**src/rtl/mem_copy_initiator_pkg.sv**
```systemverilog
// Shared types and constants for the memory-copy initiator.
// Holds the FSM encoding, default window base/depth and word size.
package mem_copy_initiator_pkg;

    typedef enum logic [2:0] {
        S_IDLE    = 3'd0,
        S_READ    = 3'd1,
        S_CAPTURE = 3'd2,
        S_WRITE   = 3'd3,
        S_DONE    = 3'd4
    } state_t;

    localparam logic [31:0] DEF_BASE_ADDR = 32'h10001000;
    localparam int          DEF_DEPTH     = 16;
    localparam int          WORD_BYTES    = 4;

endpackage

```
**src/rtl/mem_copy_initiator_if.sv**
```systemverilog
// Word-wide memory bus between the copy initiator and data memory.
// master drives address/data/strobes, slave returns read data.
interface mem_copy_initiator_if;

    logic [31:0] address;
    logic [31:0] write_data;
    logic [31:0] read_data;
    logic        mem_read;
    logic        mem_write;

    modport master (
        output address,
        output write_data,
        output mem_read,
        output mem_write,
        input  read_data
    );

    modport slave (
        input  address,
        input  write_data,
        input  mem_read,
        input  mem_write,
        output read_data
    );

endinterface

```
**src/rtl/mem_copy_initiator.sv**
```systemverilog
// Word-by-word memory copy engine: READ, CAPTURE, WRITE per word.
// Optional running checksum of written words under COPY_CHECKSUM_EN.
module mem_copy_initiator
    import mem_copy_initiator_pkg::*;
#(
    parameter logic [31:0] BASE_ADDR = DEF_BASE_ADDR,
    parameter int          DEPTH     = DEF_DEPTH
) (
    input  logic         clk,
    input  logic         reset,
    input  logic         start,
    input  logic [31:0]  src_addr,
    input  logic [31:0]  dst_addr,
    input  logic [4:0]   word_count,
    output logic         busy,
    output logic         done,
    output logic         error,
`ifdef COPY_CHECKSUM_EN
    output logic [31:0]  checksum,
`endif
    mem_copy_initiator_if.master bus
);

    state_t      state;
    logic [31:0] src;
    logic [31:0] dst;
    logic [4:0]  cnt;
    logic [31:0] data;

    // True when [a, a + 4n) is not inside the memory window.
    function automatic logic range_bad(logic [31:0] a, logic [4:0] n);
        logic [32:0] diff;
        logic [32:0] end_w;
        diff  = {1'b0, a} - {1'b0, BASE_ADDR};
        end_w = {3'b0, diff[31:2]} + {28'b0, n};
        return diff[32] || (end_w > 33'(DEPTH));
    endfunction

    logic param_err;

    assign param_err = (|src_addr[1:0]) || (|dst_addr[1:0])
                    || (word_count > 5'd16)
                    || range_bad(src_addr, word_count)
                    || range_bad(dst_addr, word_count);

    // Copy sequencer; every output is registered alongside the state.
    always_ff @(posedge clk) begin
        if (reset) begin
            state          <= S_IDLE;
            src            <= '0;
            dst            <= '0;
            cnt            <= '0;
            data           <= '0;
            busy           <= 1'b0;
            done           <= 1'b0;
            error          <= 1'b0;
            bus.address    <= '0;
            bus.write_data <= '0;
            bus.mem_read   <= 1'b0;
            bus.mem_write  <= 1'b0;
`ifdef COPY_CHECKSUM_EN
            checksum       <= '0;
`endif
        end else begin
            unique case (state)
                S_IDLE: begin
                    if (start) begin
                        src   <= src_addr;
                        dst   <= dst_addr;
                        cnt   <= word_count;
                        error <= param_err;
`ifdef COPY_CHECKSUM_EN
                        checksum <= '0;
`endif
                        if (param_err || word_count == 5'd0) begin
                            state <= S_DONE;
                            done  <= 1'b1;
                        end else begin
                            state        <= S_READ;
                            busy         <= 1'b1;
                            bus.mem_read <= 1'b1;
                            bus.address  <= src_addr;
                        end
                    end
                end
                S_READ: begin
                    state        <= S_CAPTURE;
                    bus.mem_read <= 1'b0;
                end
                S_CAPTURE: begin
                    state          <= S_WRITE;
                    data           <= bus.read_data;
                    bus.write_data <= bus.read_data;
                    bus.address    <= dst;
                    bus.mem_write  <= 1'b1;
                end
                S_WRITE: begin
                    bus.mem_write <= 1'b0;
                    src           <= src + 32'(WORD_BYTES);
                    dst           <= dst + 32'(WORD_BYTES);
                    cnt           <= cnt - 5'd1;
`ifdef COPY_CHECKSUM_EN
                    checksum      <= checksum + data;
`endif
                    if (cnt == 5'd1) begin
                        state <= S_DONE;
                        busy  <= 1'b0;
                        done  <= 1'b1;
                    end else begin
                        state        <= S_READ;
                        bus.mem_read <= 1'b1;
                        bus.address  <= src + 32'(WORD_BYTES);
                    end
                end
                S_DONE: begin
                    state <= S_IDLE;
                    done  <= 1'b0;
                end
                default: begin
                    state <= S_IDLE;
                end
            endcase
        end
    end

endmodule
```
**src/flat_wrapper.sv**
```systemverilog
// flat-port wrapper written by rule: the top's interface ports become plain ports
module mem_copy_initiator_flat import mem_copy_initiator_pkg::*;
#(
    parameter logic [31:0] BASE_ADDR = DEF_BASE_ADDR,
    parameter int          DEPTH     = DEF_DEPTH
)
  (clk, reset, start, src_addr, dst_addr, word_count, busy, done, error, bus_address, bus_write_data, bus_mem_read, bus_mem_write, bus_read_data);
  mem_copy_initiator_if bus_i ();
  input  logic clk;
  input  logic reset;
  input  logic start;
  input  logic [31:0] src_addr;
  input  logic [31:0] dst_addr;
  input  logic [4:0] word_count;
  output logic busy;
  output logic done;
  output logic error;
  output wire logic [$bits(bus_i.address)-1:0] bus_address;
  output wire logic [$bits(bus_i.write_data)-1:0] bus_write_data;
  output wire logic [$bits(bus_i.mem_read)-1:0] bus_mem_read;
  output wire logic [$bits(bus_i.mem_write)-1:0] bus_mem_write;
  input wire logic [$bits(bus_i.read_data)-1:0] bus_read_data;
  assign bus_address = bus_i.address;
  assign bus_write_data = bus_i.write_data;
  assign bus_mem_read = bus_i.mem_read;
  assign bus_mem_write = bus_i.mem_write;
  assign bus_i.read_data = bus_read_data;
  mem_copy_initiator #(.BASE_ADDR(BASE_ADDR), .DEPTH(DEPTH)) u_core (.clk(clk), .reset(reset), .start(start), .src_addr(src_addr), .dst_addr(dst_addr), .word_count(word_count), .busy(busy), .done(done), .error(error), .bus(bus_i));
endmodule
```
**config.mk**
```make
export PLATFORM = asap7
export DESIGN_NAME = mem_copy_initiator_flat
export DESIGN_NICKNAME = d
export VERILOG_FILES = /design/src/rtl/mem_copy_initiator_pkg.sv /design/src/rtl/mem_copy_initiator_if.sv /design/src/rtl/mem_copy_initiator.sv /design/src/flat_wrapper.sv
export SDC_FILE = /design/constraint.sdc
export NUM_CORES = 1
export LEC_CHECK = 0
export BUFFER_PORTS_ARGS = -buffer_cell BUFx2_ASAP7_75t_R
export CORE_ASPECT_RATIO = 1.2
export CORE_MARGIN = 1
export CORE_UTILIZATION = 30
export CORNER = WC
export DETAILED_ROUTE_END_ITERATION = 12
export PLACE_DENSITY = 0.56
export SETUP_SLACK_MARGIN = 2.0
export SKIP_CTS_REPAIR_TIMING = 1
export SYNTH_ARGS = -nofsm -noshare
export SYNTH_HDL_FRONTEND = slang
export SYNTH_SLANG_ARGS = --single-unit
```
**constraint.sdc**
```tcl
# times in ps, capacitances in fF
create_clock -name clk -period 2460 [get_ports clk]
set_clock_uncertainty 15 [all_clocks]
set_input_delay 0 -clock clk [delete_from_list [all_inputs] [get_ports clk]]
set_output_delay 0 -clock clk [all_outputs]
set_load 5 [all_outputs]
```
==> flow_summary_export.csv, run 1 <==
group,metric,value,unit
logic_synthesis,avgSynthCellArea,0.1146,µm²
global_route,grt_busiest_layer,"M2",
layout,final_util,0.3617,
drt,drc,0,
global_route,grt_pass1_vias,12560,
drt,routedWlPerCell,2.628,µm
worst_setup_path,worstRegToRegCells,11,
flow_run,maxCapViolations,0,
logic_synthesis,synth-xor-area-share,0.05103,
drt,via_per_inst,7.614,
worst_setup_path,worstSetupStartpoint,"word_count[3]",
logic_synthesis,yosys.area.top_type_share,0.2379,
clock_tree,htree_levels,4,
status,status,"finished, violations left",
global_route,grt.total_usage,0.08697,
timing,slew_headroom,0.1629,
power,power.density,879.0,mW/mm²
logic_synthesis,synth.ff_latch_count,141,
drt,totalWireLength,5299,µm
clock_tree,cts_tree,"built",
floorplanning,fp.dieArea,676.5,µm²
logic_synthesis,yosys_warnings,1,
power,clock_power_share,0.439,
layout,final-seq-area,41.13,µm²
power,worst_ir_drop_vdd,0.9351,mV
drt,drt_iter0_markers,436,
placement,placed_cells,1720,
logic_synthesis,syn-cell-area,172.8,µm²
logic_synthesis,synth_flop_cell,"DFFHQNx1",
floorplanning,die_h,28.29,µm
timing,final_hold_viol_count,1,
logic_synthesis,synth_compound_area_frac,0.3022,
drt,drtPass1Iterations,6,
placement,port_buffers,172,
logic_synthesis,yosysSeqAreaShare,0.2379,
global_route,grt_pass1_wl,7324,µm
timing,period_needed,888.4,ps
drt,dr_wl_m4,560,µm
placement,place.gp.congestion,0.6208,
logic_synthesis,synth_area_leaders,"DFFHQNx1 24%, OA211x2 6.5%, BUFx2 6.2%",
timing,finalSetupTns,0,ps
global_route,grt_use_m3,0.1697,
floorplanning,die_x,23.91,µm
timing,worst_hold_slack,-1.454,ps
timing,setup_violations,0,
worst_setup_path,end_kind,"flop",
global_route,use_m4,0.02441,
timing,worst_slew_pin_slew,267.9,ps
worst_setup_path,cp.arrival,956,ps
floorplanning,io_pins,173,
drt,wl_m2,2065,µm
timing,fmax,1.126,GHz
logic_synthesis,syn_inst,1508,
logic_synthesis,synth_comb_area_leader,"compound AO/OA/AOI/OAI gates",
global_route,grt_use_m2,0.2084,
placement,dpl.hpwl,3825,µm
worst_setup_path,critPathLaunchType,"input pin",
logic_synthesis,yosys.area_share.simple,0.2897,
clock_tree,cts-root-buf,"BUFx8",
drt,via_count,15350,
logic_synthesis,yosysTopAreaCell,"DFFHQNx1",
floorplanning,core,572.8,µm²
logic_synthesis,async_reset_ff_frac,0,
clock_tree,clkTransAtPathRegs,19,ps
layout,finalNetCount,1915,
clock_tree,clk_latency,117,ps
status,violations,"negative hold slack",
drt,ant_nets,0,
logic_synthesis,synth_adder_area_share,0.004639,
logic_synthesis,ys_types,43,
min_path,min_to,"u_core.src[31]",
min_path,hp-class,"input pin to flop",
timing,slew_viol_final,0,
logic_synthesis,syn_nets,1614,
power,power_switching_share,0.2662,
global_route,grt_max_degree,79,
power,p_leak,2610,nW
min_path,whs_path_depth,5,
layout,final_cells,2016,
power,p_int,131.0,µW
worst_setup_path,crit_type,"input pin to flop",
layout,fillers,2779,
worst_setup_path,reg2reg_from,"u_core.dst[2]",
floorplanning,start_util,0.3018,
worst_setup_path,cp.required,2528,ps
power,seqPwrFrac,0.334,
worst_setup_path,crit_path_max_fanout,64,
layout,multi_input_area,111.9,µm²
min_path,holdCritStartpoint,"src_addr[31]",
global_route,grt_overflow,0,
layout,drive_above_1_share,0.4846,
clock_tree,numCtsBuffers,17,
timing,fin_crit_sh,0.3611,
timing,rsz0062_at_grt,"false",
layout,area_growth,19.85,%
worst_setup_path,reg2reg_to,"u_core.dst[31]",
clock_tree,cts_sinks,141,
worst_setup_path,r2r_slack,1649,ps
layout,diodes,0,
power,switchingPower,48.47,µW
clock_tree,clk_path_buf_depth,2,
drt,wl_m3,2557,µm
power,p_comb_frac,0.227,
floorplanning,placementRows,97,
## registers in the layout, summed over array words and instances (netlist names)
name	flops
u_core.state	3
u_core.error	1
u_core.dst	32
u_core.bus.mem_read	1
u_core.cnt	5
u_core.bus.write_data	32
u_core.bus.address	32
u_core.busy	1
u_core.bus.mem_write	1
u_core.src	32
u_core.done	1
## layout make-up
type | instances | share of cell area
Clock buffer | 26 | 0.03723
Inverter | 163 | 0.03463
Timing Repair Buffer | 448 | 0.1582
Sequential cell | 141 | 0.1985
Tap cell | 194 | 0.02731
Multi-Input combinational cell | 1038 | 0.5403
Clock inverter | 6 | 0.003871
## power groups by stage
| stage | sequential, mW | clock [mW] | combinational (mW) |
|---|---|---|---|
| 4_1_cts | 0.0608 | 0.0805 | 0.0359 |
| 5_1_grt | 0.0610 | 0.0825 | 0.0431 |
| 3_5_place_dp | 0.0623 | 0 | 0.0358 |
| 3_3_place_gp | 0.0623 | 0 | 0.0356 |
| 6_report | 0.0609 | 0.0799 | 0.0413 |
| 2_1_floorplan | 0.0617 | 0 | 0.0298 |
## cells in the mapped netlist (2+ instances only)
cell type / n
AO21x1: 89
AO31x2: 6
AO22x1: 5
DFFHQNx1: 141
OA31x2: 2
BUFx2: 148
OR3x1: 80
OA211x2: 96
INVx1: 163
OR4x1: 28
AO221x1: 17
OR2x2: 60
XNOR2x2: 36
AND5x1: 20
AOI21x1: 31
AOI221x1: 2
AOI211x1: 8
OR5x1: 16
AO32x1: 40
OAI22x1: 4
AOI22x1: 4
MAJx2: 3
AO222x2: 3
NAND2x1: 86
NAND3x1: 11
FAx1: 2
NOR3x1: 15
NOR2x1: 79
BUFx3: 14
AND2x2: 64
AO33x2: 2
AO211x2: 7
XOR2x2: 19
OA22x2: 4
OA21x2: 97
AND4x1: 28
BUFx6f: 2
OAI21x1: 33
AND3x1: 39
## worst max-delay path, cell delays in order
cell and delay [ps]:
BUFx2 23, BUFx2 50, XOR2x2 64, AND4x1 98
AO21x1 140, AO211x2 97, AND5x1 60, AND4x1 50
AND5x1 62, AND5x1 68, OAI21x1 20, BUFx5 88
OR3x1 70, AOI21x1 18, BUFx2 29
## cells in the final DEF (no fill, tap or decap), drive strengths merged
cell,count
NAND2,86
AO33,2
DFFHQN,141
OA31,2
OR2,60
XOR2,19
AND3,39
AO222,3
AOI211,8
AND4,28
AND2,64
AO211,7
AO32,40
OA22,4
AO31,6
XNOR2,36
AOI21,31
INV,168
FA,2
NOR2,79
AO21,89
OA211,96
AND5,21
OA21,97
AO22,5
BUF,474
OA221,1
NAND3,11
CKINVDC,1
NOR3,15
AO221,17
OAI22,4
AOI22,4
MAJ,3
OAI21,33
OR4,28
OR3,80
OR5,16
AOI221,2
## cells by family after synthesis
kind of cell | count (synthesis)
xor+xnor | 55
fa+ha+maj | 5
buf+inv | 329
compound gates | 451
flops | 141
simple gates | 527
## how the worst max path moves through the flow
stage	slack, ps	end
after floorplan	1596	u_core.bus.address[8]
after global placement	1539	u_core.bus.address[2]
after detailed placement	1526	u_core.bus.address[5]
after CTS	1633	u_core.bus.address[5]
after global routing	1558	u_core.bus.address[6]
final	1572	u_core.bus.address[6]
## stage by stage
step / instance area, µm² / total power, mW / setup slack (ps)
detailed placement: 179.4 / 0.09807 / 1526
global route: 207.2 / 0.1866 / 1558
floorplan: 172.8 / 0.09151 / 1596
CTS: 187.9 / 0.1772 / 1633
global placement: 179.4 / 0.09783 / 1539
finish: 207.2 / 0.1821 / 1572
## metal layers
metal,up-vias,part of all wire
M5,0,0.022
M2,8433,0.39
M1,5897,-
M3,920,0.48
M7,-,0
M4,100,0.11
M6,0,0
No activity file was read; power rests on OpenSTA's default activity.
==> inputs of run 2 (changes only) <==
--- a/config.mk
+++ b/config.mk
@@ -11,7 +11,7 @@
 export CORE_UTILIZATION = 30
 export CORNER = WC
 export DETAILED_ROUTE_END_ITERATION = 12
-export PLACE_DENSITY = 0.56
+export PLACE_DENSITY = 0.57
 export SETUP_SLACK_MARGIN = 2.0
 export SKIP_CTS_REPAIR_TIMING = 1
 export SYNTH_ARGS = -nofsm -noshare
==> constraint.sdc (replaced) <==
# times in ps, capacitances in fF
create_clock -name clk -period 755 [get_ports clk]
set_clock_uncertainty 15 [all_clocks]
set_input_delay 0 -clock clk [delete_from_list [all_inputs] [get_ports clk]]
set_output_delay 0 -clock clk [all_outputs]
set_load 5 [all_outputs]
==> run 2 against run 1 <==
  * The flow still finishes with violations (negative hold slack)
  * Final cell count up 5.7%
  * Sequential share of layout area down 0.88 points
  * Power rose to 3.3 times the previous value
  * Critical path type is now flop to flop
  * Non-clock buffer count up 115
  * Worst setup slack worse by 1600 ps
  * Highest routed layer is now M6
  * Clock power rose to 3.4 times the previous value
  * Core utilization up 1.7 points
  * Clock-buffer cell count up 3
  * Die area unchanged
  * Routed wire length up 0.55%
  * Sequential power rose to 3.2 times the previous value
  * Critical endpoint is now u_core.bus.address[25]
==> flow_summary_export.csv, run 2 (synthesized netlist as in run 1, its figures left out) <==
group,metric,value,unit
clock_tree,clkTransAtPathRegs,19,ps
status,status,"finished, violations left",
worst_setup_path,path_cells,"OR5x1 > OR4x1 > OR3x1 > OR2x2 > OR3x1 > OR3x1 > AND2x2 > OR3x1 > OA211x2 > OR3x1 > AOI21x1",
floorplanning,die_h,28.29,µm
layout,drive_above_1_share,0.5160,
drt,routedWlPerCell,2.501,µm
drt,drc,0,
drt,wl_m2,1999,µm
worst_setup_path,crit_path_max_fanout,8,
status,violations,"negative hold slack",
placement,port_buffers,172,
drt,drtPass1Iterations,4,
layout,mostFrequentLayoutCell,"BUFx2",
drt,ant_nets,0,
flow_run,maxCapViolations,0,
layout,fillers,2756,
timing,finalSetupTns,0,ps
worst_setup_path,end_kind,"flop",
placement,placed_area,190.7,µm²
clock_tree,cts_tree,"built",
timing,setup_violations,0,
floorplanning,core,572.8,µm²
timing,worst_slew_pin_slew,246.6,ps
drt,dr_wl_m4,586,µm
floorplanning,start_util,0.3018,
power,worst_ir_drop_vdd,3.142,mV
power,power.density,2794,mW/mm²
placement,place.gp.congestion,0.6201,
layout,fin_area,216.7,µm²
drt,totalWireLength,5328,µm
clock_tree,numCtsBuffers,17,
global_route,grt_pass1_wl,7516,µm
layout,area_growth,25.38,%
clock_tree,clk_latency,120,ps
layout,final_cell_mix,"544 x BUFx2, 161 x INVx1, 140 x DFFHQNx1",
clock_tree,htree_levels,4,
drt,wl_m3,2568,µm
worst_setup_path,critPathLaunchType,"flop",
timing,fmax,1.359,GHz
global_route,grt.total_usage,0.08864,
min_path,hp-class,"input pin to flop",
timing,slew_headroom,0.2295,
worst_setup_path,cpPeakStageDelay,85,ps
layout,final-seq-area,41.13,µm²
layout,finalNetCount,2030,
worst_setup_path,cp_slowest_cell,"OR5x1",
clock_tree,clk_path_buf_depth,2,
floorplanning,die_x,23.91,µm
layout,diodes,0,
worst_setup_path,crit_buf_inv,0,
placement,dpl.hpwl,4024,µm
power,p_leak,2815,nW
timing,worst_hold_slack,-2.343,ps
power,p_total,605.5,µW
timing,period_needed,736.0,ps
global_route,grt_max_degree,67,
timing,fin_crit_sh,0.9748,
timing,rsz0062_at_grt,"false",
timing,slew_viol_final,0,
worst_setup_path,cp.required,823,ps
worst_setup_path,crit_type,"flop to flop",
global_route,grt_pass1_vias,13337,
worst_setup_path,crit_path_frequent_cell,"OR3x1",
worst_setup_path,cp.arrival,804,ps
clock_tree,cts_sinks,141,
worst_setup_path,cp_top_family,"simple AND/OR/NAND/NOR gates",
drt,drt_iter0_markers,356,
drt,via_per_inst,7.500,
floorplanning,placementRows,97,
floorplanning,io_pins,173,
global_route,grt_overflow,0,
drt,via_count,15975,
timing,final_hold_viol_count,4,
clock_tree,cts-root-buf,"BUFx8",
floorplanning,fp.dieArea,676.5,µm²
layout,multi_input_area,112.1,µm²
-- run 2: per-stage QoR --
stage / setup WS (ps) / cells / utilization
after floorplan: -53.86 / 1508 / -
after global placement: -68.63 / 1861 / 0.3330
after detailed placement: -77.46 / 1861 / 0.3330
after CTS: 20.02 / 1892 / 0.3481
after global routing: 2.989 / 2130 / 0.3784
final: 19.00 / 2130 / 0.3784
-- run 2: layout make-up --
type                    instances  area share
well taps                     194     0.02610
inverters                     163     0.03323
multi-input cells            1038      0.5173
flip-flops and latches        141      0.1898
clock inverters                 2   0.0008073
repair buffers                563      0.1937
clock buffers                  29     0.03909
-- run 2: layer usage --
metal | up-vias | part of all wire | global-route usage
M7 | - | 0 | 0.0003294
M3 | 1030 | 0.48 | 0.1751
M4 | 116 | 0.11 | 0.02551
M6 | 0 | 0.00094 | 0
M2 | 8702 | 0.38 | 0.2051
M5 | 2 | 0.032 | 0.02647
M1 | 6125 | - | -
-- run 2: path summary, 6_finish.rpt --
kind / slack [ps] / endpoint / depth (start not counted) / startpoint
setup / recovery: 19 / u_core.bus.address[25] / 11 / u_core.src[5]
hold / removal: -2 / u_core.dst[8] / 6 / dst_addr[8]
setup reg to reg: 19 / u_core.bus.address[25] / 11 / u_core.src[5]
hold reg to reg: 76 / u_core.bus.mem_read / 1 / u_core.bus.mem_read
-- run 2: power by group --
part	internal (mW)	total, mW	switching [mW]
Clock	0.190	0.271	0.0810
Combinational	0.0690	0.138	0.0668
Sequential	0.187	0.196	0.00861
Total	0.446	0.605	0.156
-- run 2: tightest hold or removal path: cells and delay by family --
kind	cells	cell delay [ps]
AOI/OAI and AO/OA	2	47
buffers and inverters	4	102
==> inputs of run 3 (changes only) <==
--- a/config.mk
+++ b/config.mk
@@ -5,6 +5,7 @@
 export SDC_FILE = /design/constraint.sdc
 export NUM_CORES = 1
 export LEC_CHECK = 0
+export ABC_AREA = 1
 export BUFFER_PORTS_ARGS = -buffer_cell BUFx2_ASAP7_75t_R
 export CORE_ASPECT_RATIO = 1.2
 export CORE_MARGIN = 1
==> run 3 against run 2 <==
  * The flow still finishes with violations (negative hold slack)
  * Routed wire length rose by 0.34%
  * Non-clock buffer count down 70
  * Core utilization down 1.1 points
  * Die area grew 5.8%
  * Worst hold slack worse by 0.70 ps
  * Synthesized cell count rose by 9.8%
  * Register-to-register slack better by 15 ps
  * Largest cell class unchanged
==> flow_summary_export.csv, run 3 <==
group,metric,value,unit
worst_setup_path,critPathLaunchType,"flop",
min_path,hp-class,"input pin to flop",
timing,period_needed,720.7,ps
layout,area_growth,21.68,%
clock_tree,cts-root-buf,"BUFx8",
layout,fillers,3089,
worst_setup_path,cp.arrival,791,ps
logic_synthesis,yosys_warnings,1,
status,status,"finished, violations left",
worst_setup_path,crit_type,"flop to flop",
logic_synthesis,async_reset_ff_frac,0,
power,p_int,595.4,µW
layout,fin_area,223.6,µm²
floorplanning,fp.dieArea,715.8,µm²
placement,placed_area,196.3,µm²
floorplanning,placementRows,100,
power,p_comb_frac,0.475,
timing,fmax,1.388,GHz
clock_tree,cts_sinks,141,
global_route,grt_max_degree,55,
drt,ant_nets,0,
timing,final_hold_viol_count,3,
power,p_leak,2598,nW
drt,wl_m3,2937,µm
drt,wl_m2,1854,µm
worst_setup_path,cp.required,825,ps
timing,layout_setup_ws,34.33,ps
global_route,grt.total_usage,0.08474,
logic_synthesis,yosysSeqAreaShare,0.2238,
power,worst_ir_drop_vdd,2.423,mV
layout,drive_above_1_share,0.3763,
timing,setup_violations,0,
clock_tree,htree_levels,4,
placement,port_buffers,172,
layout,final_cells,2241,
logic_synthesis,synth_flop_cell,"DFFHQNx1",
logic_synthesis,syn_inst,1656,
drt,routedWlPerCell,2.386,µm
drt,totalWireLength,5346,µm
drt,drtPass1Iterations,4,
timing,fin_crit_sh,0.9545,
drt,drc,0,
timing,slew_headroom,0.2434,
logic_synthesis,avgSynthCellArea,0.1110,µm²
logic_synthesis,yosys.area.top_type_share,0.2238,
drt,via_per_inst,7.007,
logic_synthesis,yosysTopAreaCell,"DFFHQNx1",
floorplanning,io_pins,173,
logic_synthesis,syn-cell-area,183.7,µm²
timing,worst_hold_slack,-3.038,ps
floorplanning,die_h,29.11,µm
placement,place.gp.congestion,0.5895,
placement,pre_cts_ws,8.933,ps
logic_synthesis,synth.ff_latch_count,141,
global_route,grt_overflow,0,
logic_synthesis,synthTopCellsByCount,"264 x INVx1, 176 x NAND2x1, 165 x NOR2x1",
clock_tree,clk_latency,117,ps
clock_tree,clkTransAtPathRegs,20,ps
drt,dr_wl_m4,368,µm
power,seqPwrFrac,0.281,
worst_setup_path,crit_path_max_fanout,5,
layout,mostFrequentLayoutCell,"BUFx2",
timing,worst_slew_pin_slew,242.1,ps
logic_synthesis,synth_area_leaders,"DFFHQNx1 22%, NAND2x1 8.4%, NOR2x1 7.9%",
clock_tree,cts_tree,"built",
power,switchingPower,418.2,µW
worst_setup_path,end_kind,"flop",
status,violations,"negative hold slack",
floorplanning,start_util,0.3022,
power,power.density,4545,mW/mm²
layout,diodes,0,
placement,placed_cells,1951,
logic_synthesis,syn_nets,1762,
layout,final_cell_mix,"481 x BUFx2, 259 x INVx1, 175 x NAND2x1",
timing,slew_viol_final,0,
timing,rsz0062_at_grt,"false",
global_route,grt_pass1_wl,7565,µm
logic_synthesis,synth_most_common_cell,"INVx1",
flow_run,maxCapViolations,0,
global_route,grt_pass1_vias,13395,
floorplanning,die_x,24.59,µm
power,clock_power_share,0.243,
timing,finalSetupTns,0,ps
placement,dpl.hpwl,4083,µm
logic_synthesis,ys_types,38,
clock_tree,clk_path_buf_depth,2,
floorplanning,core,608.0,µm²
power,power_switching_share,0.4115,
clock_tree,numCtsBuffers,17,
drt,via_count,15702,
drt,drt_iter0_markers,327,
layout,finalNetCount,2134,
## run 3: layout make-up
cell class	instances	area (µm²)	area share
clock buffers	22	6.707	0.03000
clock inverters	10	1.487	0.006652
inverters	265	11.74	0.05250
multi-input cells	1110	120.4	0.5385
flip-flops and latches	141	41.12	0.1839
well taps	200	5.832	0.02609
repair buffers	493	36.30	0.1624
## run 3: cell families (layout without fill, tap and decap cells)
kind of cell | after synthesis | in the layout | share of synthesized area
buffers and inverters | 405 | 790 | 0.1224
adder cells (fa/ha/maj) | 3 | 3 | 0.002936
AO/OA/AOI/OAI | 438 | 438 | 0.2742
flip-flops | 141 | 141 | 0.2238
XOR/XNOR | 50 | 50 | 0.04364
AND/OR/NAND/NOR | 619 | 619 | 0.3331
## run 3: metrics by stage
| step | util | power, mW |
|---|---|---|
| 2_1_floorplan | - | 0.6809 |
| 3_3_place_gp | 0.3229 | 0.7401 |
| 3_5_place_dp | 0.3229 | 0.7422 |
| 4_1_cts | 0.3364 | 0.9870 |
| 5_1_grt | 0.3677 | 1.048 |
| 6_report | 0.3677 | 1.016 |
## run 3: critical path: stages, from the launching register on
cell	delay, ps
DFFHQNx1	89
NOR2x1	36
AND3x1	56
AND3x1	48
AND3x1	48
AND2x2	39
NAND2x1	23
NOR2x1	27
NAND2x1	29
NOR2x1	27
AND4x1	56
NAND2x1	35
NOR2x2	35
NAND2x1	33
XOR2x2	57
NAND2x1	14
AOI21x1	22
## run 3: power by group through the flow
stage / clock (mW) / sequential (mW) / combinational, mW
finish: 0.247 / 0.286 / 0.483
global route: 0.255 / 0.288 / 0.505
CTS: 0.249 / 0.286 / 0.452
detailed placement: 0 / 0.291 / 0.451
global placement: 0 / 0.291 / 0.449
floorplan: 0 / 0.287 / 0.394
## run 3: layer usage
metal,up-vias,GRT usage
M1,6140,-
M2,8593,0.1667
M3,807,0.1938
M4,158,0.02274
M5,2,0.02447
M6,2,0
M7,-,0
## run 3: path summary, 6_finish.rpt
path / start / endpoint / slack, ps / cells after the start
worst max-delay path: u_core.dst[2] / u_core.dst[26] / 34 / 16
worst min register to register: u_core.done / u_core.done / 76 / 1
worst max register to register: u_core.dst[2] / u_core.dst[26] / 34 / 16
worst min-delay path: src_addr[28] / u_core.bus.address[28] / -3 / 6
